--- src/rtl/bsg_clk_gen_pearl_tag_pkg.sv ---
// rtl/bsg_clk_gen_pearl_tag_pkg.sv - shared states, width helpers and header layout for the tag sequencer
package bsg_clk_gen_pearl_tag_pkg;

  // Sequencer states
  localparam logic [1:0] e_init = 2'd0;
  localparam logic [1:0] e_idle = 2'd1;
  localparam logic [1:0] e_send = 2'd2;
  localparam logic [1:0] e_gap  = 2'd3;

  // Never returns 0 so a single-entry field still has one bit
  function automatic int safe_clog2(input int x);
    return (x <= 1) ? 1 : $clog2(x);
  endfunction

  function automatic int max3(input int a, input int b, input int c);
    int m;
    m = (a > b) ? a : b;
    return (m > c) ? m : c;
  endfunction

  localparam int default_els         = 16;
  localparam int default_max_payload = 16;
  localparam int default_id_w        = safe_clog2(default_els);
  localparam int default_len_w       = safe_clog2(default_max_payload + 1);

  // Header fields after the start bit; len sits at the LSB because it leaves the shifter first
  typedef struct packed {
    logic [default_id_w-1:0]  id;
    logic                     data_not_reset;
    logic [default_len_w-1:0] len;
  } header_t;

endpackage

--- src/rtl/bsg_clk_gen_pearl_tag_sequencer_if.sv ---
// rtl/bsg_clk_gen_pearl_tag_sequencer_if.sv - requester command bus into the tag sequencer
interface bsg_clk_gen_pearl_tag_sequencer_if #(
  parameter int num_req_p           = 2,
  parameter int id_width_p          = bsg_clk_gen_pearl_tag_pkg::default_id_w,
  parameter int len_width_p         = bsg_clk_gen_pearl_tag_pkg::default_len_w,
  parameter int max_payload_width_p = bsg_clk_gen_pearl_tag_pkg::default_max_payload
);

  logic [num_req_p-1:0]                          req_v;
  logic [num_req_p-1:0]                          req_ready;
  logic [num_req_p-1:0][id_width_p-1:0]          req_id;
  logic [num_req_p-1:0]                          req_data_not_reset;
  logic [num_req_p-1:0][len_width_p-1:0]         req_len;
  logic [num_req_p-1:0][max_payload_width_p-1:0] req_payload;

  modport master (
    output req_v, req_id, req_data_not_reset, req_len, req_payload,
    input  req_ready
  );

  modport slave (
    input  req_v, req_id, req_data_not_reset, req_len, req_payload,
    output req_ready
  );

endinterface

--- src/rtl/bsg_round_robin_arb.sv ---
// rtl/bsg_round_robin_arb.sv - round-robin arbiter with pointer advancing past each winner
module bsg_round_robin_arb
  import bsg_clk_gen_pearl_tag_pkg::*;
#(
  parameter  int inputs_p     = 2,
  localparam int sel_width_lp = safe_clog2(inputs_p)
) (
  input  logic                    clk_i,
  input  logic                    reset_n_i,
  input  logic                    grants_en_i,
  input  logic [inputs_p-1:0]     reqs_i,
  output logic [inputs_p-1:0]     grants_o,
  output logic [sel_width_lp-1:0] sel_o,
  output logic                    v_o
);

  logic [sel_width_lp-1:0] ptr;

  // First requester found scanning upward from the pointer, wrapping at inputs_p
  always_comb begin
    grants_o = '0;
    sel_o    = '0;
    v_o      = 1'b0;
    for (int k = 0; k < inputs_p; k++) begin
      if (!v_o && reqs_i[(int'(ptr) + k) % inputs_p]) begin
        v_o   = 1'b1;
        sel_o = sel_width_lp'((int'(ptr) + k) % inputs_p);
      end
    end
    if (v_o && grants_en_i) grants_o[sel_o] = 1'b1;
  end

  // Pointer moves to the slot after the winner only when a grant is actually issued
  always_ff @(posedge clk_i or negedge reset_n_i) begin
    if (!reset_n_i) begin
      ptr <= '0;
    end else if (grants_en_i && v_o) begin
      ptr <= (sel_o == sel_width_lp'(inputs_p - 1)) ? '0 : sel_o + 1'b1;
    end
  end

endmodule

--- src/rtl/bsg_clk_gen_pearl_tag_sequencer.sv ---
// rtl/bsg_clk_gen_pearl_tag_sequencer.sv - bsg_tag master serializing requester commands onto the tag line
module bsg_clk_gen_pearl_tag_sequencer
  import bsg_clk_gen_pearl_tag_pkg::*;
#(
  parameter  int els_p               = default_els,
  parameter  int max_payload_width_p = default_max_payload,
  parameter  int num_req_p           = 2,
  parameter  int init_zeros_p        = 64,
  parameter  int gap_cycles_p        = 4,
  localparam int id_width_lp         = safe_clog2(els_p),
  localparam int len_width_lp        = safe_clog2(max_payload_width_p + 1),
  localparam int sel_width_lp        = safe_clog2(num_req_p)
) (
  input  logic clk_i,
  input  logic reset_n_i,
  bsg_clk_gen_pearl_tag_sequencer_if.slave req,
  output logic tag_data_o,
  output logic tag_en_o,
  output logic async_clk_gen_disable_o,
  output logic busy_o
);

  // Bits following the start bit: header then the widest possible payload
  localparam int hdr_bits_lp   = len_width_lp + 1 + id_width_lp;
  localparam int body_width_lp = hdr_bits_lp + max_payload_width_p;
  localparam int cnt_width_lp  = safe_clog2(max3(init_zeros_p, body_width_lp, gap_cycles_p) + 1);

  logic [1:0]                     state;
  logic [cnt_width_lp-1:0]        cnt;
  logic [body_width_lp-1:0]       shift;
  logic [num_req_p-1:0]           grants;
  logic [sel_width_lp-1:0]        sel;
  logic                           arb_v;
  logic                           idle;
  logic                           grant_v;
  logic [id_width_lp-1:0]         sel_id;
  logic                           sel_dnr;
  logic [len_width_lp-1:0]        sel_len;
  logic [max_payload_width_p-1:0] sel_payload;

  assign idle    = (state == e_idle);
  assign grant_v = arb_v & idle;
  assign busy_o  = (state == e_send) || (state == e_gap);

  bsg_round_robin_arb #(.inputs_p(num_req_p)) arb (
    .clk_i       (clk_i),
    .reset_n_i   (reset_n_i),
    .grants_en_i (idle),
    .reqs_i      (req.req_v),
    .grants_o    (grants),
    .sel_o       (sel),
    .v_o         (arb_v)
  );

  assign req.req_ready = grants;
  assign sel_id        = req.req_id[sel];
  assign sel_dnr       = req.req_data_not_reset[sel];
  assign sel_len       = req.req_len[sel];
  assign sel_payload   = req.req_payload[sel];

  // Init zeros, grant/latch, LSB-first shift-out and inter-packet gap; outputs are flops
  always_ff @(posedge clk_i or negedge reset_n_i) begin
    if (!reset_n_i) begin
      state                   <= e_init;
      cnt                     <= cnt_width_lp'(init_zeros_p);
      shift                   <= '0;
      tag_data_o              <= 1'b0;
      tag_en_o                <= 1'b0;
      async_clk_gen_disable_o <= 1'b1;
    end else begin
      tag_en_o <= 1'b1;
      case (state)
        e_init: begin
          if (cnt == '0) begin
            state                   <= e_idle;
            async_clk_gen_disable_o <= 1'b0;
          end else begin
            cnt <= cnt - 1'b1;
          end
        end
        e_idle: begin
          if (grant_v) begin
            state      <= e_send;
            tag_data_o <= 1'b1;
            shift      <= {sel_payload, sel_id, sel_dnr, sel_len};
            // Counts bits still to go after the start bit now on the line
            cnt        <= cnt_width_lp'(hdr_bits_lp) + cnt_width_lp'(sel_len);
          end
        end
        e_send: begin
          if (cnt == '0) begin
            state      <= e_gap;
            tag_data_o <= 1'b0;
            cnt        <= cnt_width_lp'(gap_cycles_p - 1);
          end else begin
            tag_data_o <= shift[0];
            shift      <= shift >> 1;
            cnt        <= cnt - 1'b1;
          end
        end
        e_gap: begin
          if (cnt == '0) state <= e_idle;
          else           cnt   <= cnt - 1'b1;
        end
        default: state <= e_init;
      endcase
    end
  end

  // Requesters must never offer an empty or oversized payload
  assert property (@(posedge clk_i) disable iff (!reset_n_i)
    grant_v |-> ((sel_len != '0) && (sel_len <= len_width_lp'(max_payload_width_p))));

endmodule

--- src/flat_wrapper.sv ---
// flat-port wrapper written by rule: the top's interface ports become plain ports
module bsg_clk_gen_pearl_tag_sequencer_flat import bsg_clk_gen_pearl_tag_pkg::*;
#(
  parameter  int els_p               = default_els,
  parameter  int max_payload_width_p = default_max_payload,
  parameter  int num_req_p           = 2,
  parameter  int init_zeros_p        = 64,
  parameter  int gap_cycles_p        = 4,
  localparam int id_width_lp         = safe_clog2(els_p),
  localparam int len_width_lp        = safe_clog2(max_payload_width_p + 1),
  localparam int sel_width_lp        = safe_clog2(num_req_p)
)
  (clk_i, reset_n_i, tag_data_o, tag_en_o, async_clk_gen_disable_o, busy_o, req_req_v, req_req_id, req_req_data_not_reset, req_req_len, req_req_payload, req_req_ready);
  bsg_clk_gen_pearl_tag_sequencer_if #(.num_req_p(num_req_p), .id_width_p(($clog2((16)))), .len_width_p(($clog2((16) + 1))), .max_payload_width_p(max_payload_width_p)) req_i ();
  input  logic clk_i;
  input  logic reset_n_i;
  output logic tag_data_o;
  output logic tag_en_o;
  output logic async_clk_gen_disable_o;
  output logic busy_o;
  input wire logic [$bits(req_i.req_v)-1:0] req_req_v;
  input wire logic [$bits(req_i.req_id)-1:0] req_req_id;
  input wire logic [$bits(req_i.req_data_not_reset)-1:0] req_req_data_not_reset;
  input wire logic [$bits(req_i.req_len)-1:0] req_req_len;
  input wire logic [$bits(req_i.req_payload)-1:0] req_req_payload;
  output wire logic [$bits(req_i.req_ready)-1:0] req_req_ready;
  assign req_i.req_v = req_req_v;
  assign req_i.req_id = req_req_id;
  assign req_i.req_data_not_reset = req_req_data_not_reset;
  assign req_i.req_len = req_req_len;
  assign req_i.req_payload = req_req_payload;
  assign req_req_ready = req_i.req_ready;
  bsg_clk_gen_pearl_tag_sequencer #(.els_p(els_p), .max_payload_width_p(max_payload_width_p), .num_req_p(num_req_p), .init_zeros_p(init_zeros_p), .gap_cycles_p(gap_cycles_p)) u_core (.clk_i(clk_i), .reset_n_i(reset_n_i), .req(req_i), .tag_data_o(tag_data_o), .tag_en_o(tag_en_o), .async_clk_gen_disable_o(async_clk_gen_disable_o), .busy_o(busy_o));
endmodule
--- config.mk ---
export PLATFORM = asap7
export DESIGN_NAME = bsg_clk_gen_pearl_tag_sequencer_flat
export DESIGN_NICKNAME = d
export VERILOG_FILES = /design/src/rtl/bsg_clk_gen_pearl_tag_pkg.sv /design/src/rtl/bsg_clk_gen_pearl_tag_sequencer_if.sv /design/src/rtl/bsg_round_robin_arb.sv /design/src/rtl/bsg_clk_gen_pearl_tag_sequencer.sv /design/src/flat_wrapper.sv
export SDC_FILE = /design/constraint.sdc
export NUM_CORES = 1
export LEC_CHECK = 0
export ABC_AREA = 1
export BUFFER_PORTS_ARGS = -buffer_cell BUFx2_ASAP7_75t_R
export CAP_MARGIN = 20
export CORE_MARGIN = 0.5
export CORE_UTILIZATION = 50
export CORNER = TC
export CTS_CLUSTER_SIZE = 10
export DETAILED_ROUTE_END_ITERATION = 16
export GPL_TIMING_DRIVEN = 1
export HOLD_SLACK_MARGIN = 3.0
export PLACE_DENSITY_LB_ADDON = 0.1
export SETUP_SLACK_MARGIN = 30.0
export SLEW_MARGIN = 15
export SYNTH_ARGS = -nofsm -noshare
export SYNTH_HDL_FRONTEND = slang
export SYNTH_HIERARCHICAL = 1
export SYNTH_MINIMUM_KEEP_SIZE = 0
export SYNTH_SLANG_ARGS = --single-unit
--- constraint.sdc ---
# times in ps, capacitances in fF
create_clock -name clk_i -period 680 [get_ports clk_i]
set_input_delay 170 -clock clk_i [delete_from_list [all_inputs] [get_ports clk_i]]
set_output_delay 170 -clock clk_i [all_outputs]
set_load 1 [all_outputs]
==> results of run 1 <==
-- area by class of cell --
class	count	area [sq um]	area share, %
Multi-Input combinational cell	233	22.6	47.6
Tap cell	66	1.92	4.05
Clock inverter	2	0.146	0.307
Inverter	26	1.31	2.76
Clock buffer	6	0.437	0.921
Tie cell	40	1.75	3.68
Timing Repair Buffer	62	4.53	9.55
Sequential cell	39	14.8	31.1
-- cell usage after synthesis, drive strengths merged --
cell type | number | area share, %
NOR2 | 65 | 15
DFFASRHQN | 39 | 37
NAND3 | 2 | 0.79
AND2 | 25 | 5.6
NAND2 | 21 | 5.3
OAI21 | 12 | 3.5
INV | 26 | 3.2
BUF | 18 | 4.0
TIEHI | 2 | 0.22
AOI22 | 1 | 0.36
NOR3 | 1 | 0.40
AND3 | 6 | 1.3
XOR2 | 3 | 1.2
OAI22 | 1 | 0.36
AOI21 | 16 | 4.6
OA21 | 3 | 0.76
AO21 | 77 | 17
-- cells in the final DEF, fill, tap and decap left out --
master,n
AOI22x1,1
NOR3x1,1
INVx2,3
OA21x2,3
XOR2x2,3
NAND3x1,2
INVx5,1
NAND2x1,16
AO21x2,14
INVx3,3
DFFASRHQNx1,39
AO21x1,63
OAI22x1,1
BUFx3,1
OAI21x1,12
NAND2x2,5
TIEHIx1,40
NOR2x1,61
NOR2x2,4
AND3x1,5
AOI21x1,16
AND2x2,24
INVx4,1
AND2x4,1
BUFx2,67
INVx1,20
AND3x2,1
-- worst max-delay path: cells and delay by family --
kind	cells	cell delay, ps
simple gates	3	70
buf+inv	4	179
compound gates	4	68
-- layer usage --
metal	track usage, %	routed length, um
M2	19.6	268
M3	18.7	346
M4	2.10	44
M5	2.69	21
M6	0	0
M7	0	0
-- registers in the layout (all words and copies together), names as in the netlist --
signal	cells
u_core/tag_data_o	1
u_core/arb/ptr	1
u_core/async_clk_gen_disable_o	1
u_core/state	2
u_core/tag_en_o	1
u_core/cnt	7
u_core/shift	26
-- path summary, 6_finish.rpt --
kind	end	slack, ps
setup reg to reg	u_core/cnt[3]	303
hold / removal	u_core/tag_data_o	54
setup / recovery	u_core/cnt[3]	233
min in group asynchronous	u_core/shift[21]	141
max in group asynchronous	u_core/cnt[6]	457
hold reg to reg	u_core/tag_data_o	54
-- logic make-up after synthesis --
family / Yosys count / share of synthesized area (%)
flip-flops: 39 / 36.6
XOR/XNOR: 3 / 1.19
AND/OR/NAND/NOR: 120 / 28.0
buffers and inverters: 44 / 7.29
AO/OA/AOI/OAI: 110 / 26.7
other: 2 / 0.216
-- report_power, final --
| part | leakage, nW | total (mW) | switching, mW | internal (mW) |
|---|---|---|---|---|
| clock | 0.563 | 0.0336 | 0.0235 | 0.0102 |
| combinational | 24.4 | 0.277 | 0.156 | 0.121 |
| sequential | 6.51 | 0.140 | 0.0317 | 0.108 |
| total | 31.5 | 0.450 | 0.211 | 0.239 |
==> results by group, run 1 <==
Status
  • Status: completed

Detailed routing
  • Vias per cell: 6.08
  • Wire per inst: 1.43 um
  • First drt pass iteration count: 4
  • Vias: 2884
  • Antenna Nets Post-Route: 0
  • # DRC: 0
  • Iter 0 DRT Violations: 82
  • Final wirelength: 680 um

CTS
  • Worst-Skew Late Latency: 55 ps
  • Max H-tree Level: 2
  • Post-cts hold buffer count: 0
  • Clock transition at path regs: 36 ps
  • Clock buffer depth: 2
  • Post-CTS sizing: 0
  • Root Driver: BUFx2
  • Clock sinks: 39
  • TritonCTS clock tree: done
  • Post-CTS setup buffer count: 0
  • CTS Buf Count: 5

Worst hold path
  • HP Class: reg -> reg
  • Hold Path Depth: 1
  • Min-delay src: u_core/shift[0]

Setup path
  • CP endpoint kind: flop
  • FF-to-FF path depth: 7
  • Critical path class: in -> reg
  • CP Launch Point: req_req_v[1]
  • Slowest cell delay on critical path: 91 ps
  • Crit path DAT: 497 ps
  • Slowest CP cell: INVx1
  • Crit-path most repeated cell: AOI21x1
  • Crit-path max FO: 35
  • CP required: 730 ps
  • Startpoint types: input port
  • R2r startpoint: u_core/state[0]
  • CP Cell Sequence: BUFx2 > INVx1 > AOI21x1 > BUFx3 > INVx1 > NAND2x1 > NAND2x1 > OAI21x1 > AOI21x1 > NOR2x1 > AOI21x1

Floorplanning
  • Top Ports: 62
  • Die height: 9.99 um
  • Placement Rows: 33
  • Initial Utilization: 50.9%
  • DIE AREA: 99.8 sq um
  • Die width: 9.99 um
  • Core Area: 79.4 sq um

Timing
  • Final Max Slew Viols: 0
  • Fmax: 2240 MHz
  • Slew margin rel.: 25.0%
  • Tightest Pin Transition: 240 ps
  • Final worst slack: 233 ps
  • Final Hold Fails: 0
  • RSZ-0062 raised after global routing: no
  • Min Hold Slack: 53.8 ps
  • Fin crit period: 447 ps
  • Final number of setup-violating endpoints: 0
  • Total Neg Setup Slack: 0 ps
  • Crit share post-route: 65.7%
  • Clk_skew: 5.01 ps

Final layout
  • # diodes: 0
  • Post-Layout Cell Count: 474
  • Fillers: 496
  • Design Area, Final: 47.5 sq um
  • Fin util: 59.8%
  • Final net count: 463
  • Layout area overhead: 17.5%
  • Share of cells above drive strength 1: 32.1%

Logic synthesis
  • Mapped cell area: 40.4 sq um
  • Synth Instances: 318
  • Yosys reg bits: 39
  • Netlist cell types: 28
  • Syn avg cell area: 0.127 sq um
  • Synth warn: 34
  • Sequential element share of the synthesized area: 36.6%

Pwr
  • Power Density: 9480 mW/mm^2
  • Final Power: 0.450 mW
  • Largest vdd supply drop: 3.99 mV
  • P_leak: 31.5 nW

Place
  • RePlAce Congestion: 0.496
  • Placed cells: 466
  • Final HPWL DP: 492 um
  • Port buffer count: 61
  • DP Area: 46.9 sq um
  • DP Worst Slack: 173 ps

Flow run
  • Max Cap Viol: 0

Global route
  • Gr ovfl total: 0
  • Pin count of the biggest net entering global routing: 51
  • First-pass GRT wire length: 1.16 mm
  • Vias in the first global route: 2843
  • GRT Util Overall: 8.88%
Note: power is estimated with default switching activity, not from simulation.
==> inputs of run 2 (changes only) <==
clock period = 425 ps   (was 680 ps; I/O delays follow)
==> results by group, run 2 (synthesized netlist as in run 1, its figures left out) <==
CTS
  • TritonCTS clock tree: done (unchanged)
  • Max H-tree Level: 2 (unchanged)
  • Clock sinks: 39 (unchanged)
  • Clock transition at path regs: 40 ps (was 36 ps)
  • Post-cts hold buffer count: 0 (unchanged)
  • Worst-Skew Late Latency: 55 ps (about the same)
  • Post-CTS sizing: 0 (unchanged)
  • CTS Buf Count: 5 (unchanged)
  • Post-CTS setup buffer count: 0 (unchanged)
  • Clock buffer depth: 2 (unchanged)
  • Root Driver: BUFx2 (unchanged)

Status
  • Status: completed (unchanged)

Setup path
  • CP Cell Sequence: INVx4 > NOR2x2 > OAI21x1 > NOR2x1 > BUFx2 (was BUFx2 > INVx1 > AOI21x1 > BUFx3 > INVx1 > NAND2x1 > NAND2x1 > OAI21x1 > AOI21x1 > NOR2x1 > AOI21x1)
  • CP endpoint kind: primary output (was flop)
  • FF-to-FF path depth: 7 (unchanged)
  • Crit-path max FO: 10 (was 35)
  • FF-to-FF End: u_core/shift[12] (was u_core/cnt[3])
  • R2r startpoint: u_core/state[0] (unchanged)
  • Critical path class: reg -> out (was in -> reg)
  • Slowest cell delay on critical path: 91 ps (about the same)
  • Slowest CP cell: DFFASRHQNx1 (was INVx1)
  • Reg2Reg Setup Slack: 103 ps (was 303 ps)
  • Crit path DAT: 266 ps (was 497 ps)
  • Startpoint types: flop (was input port)
  • CP required: 319 ps (was 730 ps)
  • CP delay by family, top: flip-flops (was buffers and inverters)
  • CP bufs+invs: 2 (was 4)

Timing
  • Clk_skew: 6.20 ps (was 5.01 ps)
  • Fmax: 2690 MHz
  • Fin crit period: 372 ps
  • RSZ-0062 raised after global routing: no (unchanged)
  • Crit share post-route: 87.5%
  • Final Max Slew Viols: 0 (unchanged)
  • Slew margin rel.: 63.1% (was 25.0%)
  • Final Hold Fails: 0 (unchanged)
  • Tightest Pin Transition: 118 ps (was 240 ps)
  • Final number of setup-violating endpoints: 0 (unchanged)
  • Total Neg Setup Slack: 0 ps (unchanged)

Worst hold path
  • Hold Path Depth: 1 (unchanged)
  • Min-delay src: u_core/shift[0] (unchanged)
  • Hold Path End: u_core/tag_data_o (unchanged)
  • HP Class: reg -> reg (unchanged)

Detailed routing
  • Final wirelength: 690 um (was 680 um)
  • Vias: 2937 (was 2884)
  • # DRC: 0 (unchanged)
  • Highest Signal Layer: M5 (unchanged)
  • First drt pass iteration count: 3 (was 4)
  • Antenna Nets Post-Route: 0 (unchanged)
  • Wire per inst: 1.44 um (was 1.43 um)
  • Iter 0 DRT Violations: 48 (was 82)
  • Vias per cell: 6.12 (was 6.08)
  • WL M2: 264 um (was 268 um)
  • WL M4: 48 um (was 44 um)
  • Routed length on M3: 357 um (was 346 um)

Floorplanning
  • Die width: 9.99 um (unchanged)
  • Die height: 9.99 um (unchanged)
  • Core Area: 79.4 sq um (unchanged)
  • DIE AREA: 99.8 sq um (unchanged)
  • Top Ports: 62 (unchanged)
  • Placement Rows: 33 (unchanged)
  • Initial Utilization: 50.9% (unchanged)

Final layout
  • Most frequent cells in the layout: BUFx2, AO21x1, NOR2x1 (unchanged)
  • Layout area overhead: 19.6% (was 17.5%)
  • Largest register FFs: 26 (unchanged)
  • Final net count: 469 (was 463)
  • Most common cell after layout, fill and taps aside: BUFx2 (unchanged)
  • Design Area, Final: 48.3 sq um (was 47.5 sq um)
  • # diodes: 0 (unchanged)
  • Largest register by flop count: u_core/shift (unchanged)
  • Share of cells above drive strength 1: 33.1% (was 32.1%)
  • Largest regs: u_core/shift x26, u_core/cnt x7, u_core/state x2 (unchanged)
  • Post-Layout Cell Count: 480 (was 474)

Place
  • RePlAce Congestion: 0.505 (was 0.496)
  • Placed cells: 472 (was 466)
  • DP Area: 47.5 sq um (was 46.9 sq um)
  • Port buffer count: 61 (unchanged)
  • Final HPWL DP: 535 um (was 492 um)

Pwr
  • P_leak: 32.7 nW (was 31.5 nW)
  • Sw Share: 45.8% (was 46.8%)
  • Combinational power share: 60.8% (was 61.5%)
  • Net Sw Power: 0.339 mW (was 0.211 mW)
  • Final Power: 0.741 mW (was 0.450 mW)
  • Power share of the clock group: 8.9% (was 7.5%)
  • Power Density: 15300 mW/mm^2 (was 9480 mW/mm^2)
  • Internal power: 0.401 mW (was 0.239 mW)
  • Flop pwr share: 30.2% (was 31.0%)
  • Largest vdd supply drop: 4.46 mV (was 3.99 mV)

Global route
  • Vias in the first global route: 2802 (was 2843)
  • First-pass GRT wire length: 1.17 mm (was 1.16 mm)
  • Gr ovfl total: 0 (unchanged)
  • GRT Util Overall: 9.05% (was 8.88%)
  • Pin count of the biggest net entering global routing: 34 (was 51)

Flow run
  • Max Cap Viol: 0 (unchanged)
## run 2: final cells by class
class / count / area [sq um]
fill: 478 / 31.0
multi-input combinational: 233 / 22.6
sequential: 39 / 14.8
timing repair buffer: 68 / 5.18
tap: 66 / 1.92
tie: 40 / 1.75
inverter: 26 / 1.31
clock buffer: 7 / 0.714
clock inverter: 1 / 0.0875
## run 2: routing by layer
| layer | up-vias | GRT usage, % |
|---|---|---|
| M7 | - | 0 |
| M6 | 0 | 0 |
| M5 | 0 | 2.01 |
| M4 | 50 | 2.64 |
| M3 | 131 | 19.2 |
| M2 | 1578 | 20.0 |
| M1 | 1178 | - |
## run 2: power by group through the flow
stage          Clock, mW  Sequential, mW  Combinational [mW]
2_1_floorplan          0           0.216               0.436
3_3_place_gp           0           0.227               0.447
3_5_place_dp           0           0.227               0.452
4_1_cts           0.0664           0.224               0.453
5_1_grt           0.0703           0.227               0.475
6_report          0.0661           0.224               0.451
## run 2: metrics by stage
stage                     hold WS (ps)  util (%)  worst slack (ps)
after detailed placement          57.4      59.9              62.4
after global routing              53.9      60.9              39.9
after CTS                         54.8      60.9              51.0
after floorplan                   54.4         -               100
after global placement            55.4      59.9              67.1
final                             54.3      60.9              53.1
## run 2: worst max-delay path by stage
stage | from | endpoint | cells after the start
2_1_floorplan | req_req_v[1] | u_core/cnt[2] | 9
3_3_place_gp | req_req_v[1] | u_core/cnt[3] | 11
3_5_place_dp | req_req_v[1] | u_core/cnt[3] | 11
4_1_cts | u_core/state[1] | req_req_ready[0] | 5
5_1_grt | u_core/state[1] | req_req_ready[0] | 5
6_report | u_core/state[1] | req_req_ready[0] | 5
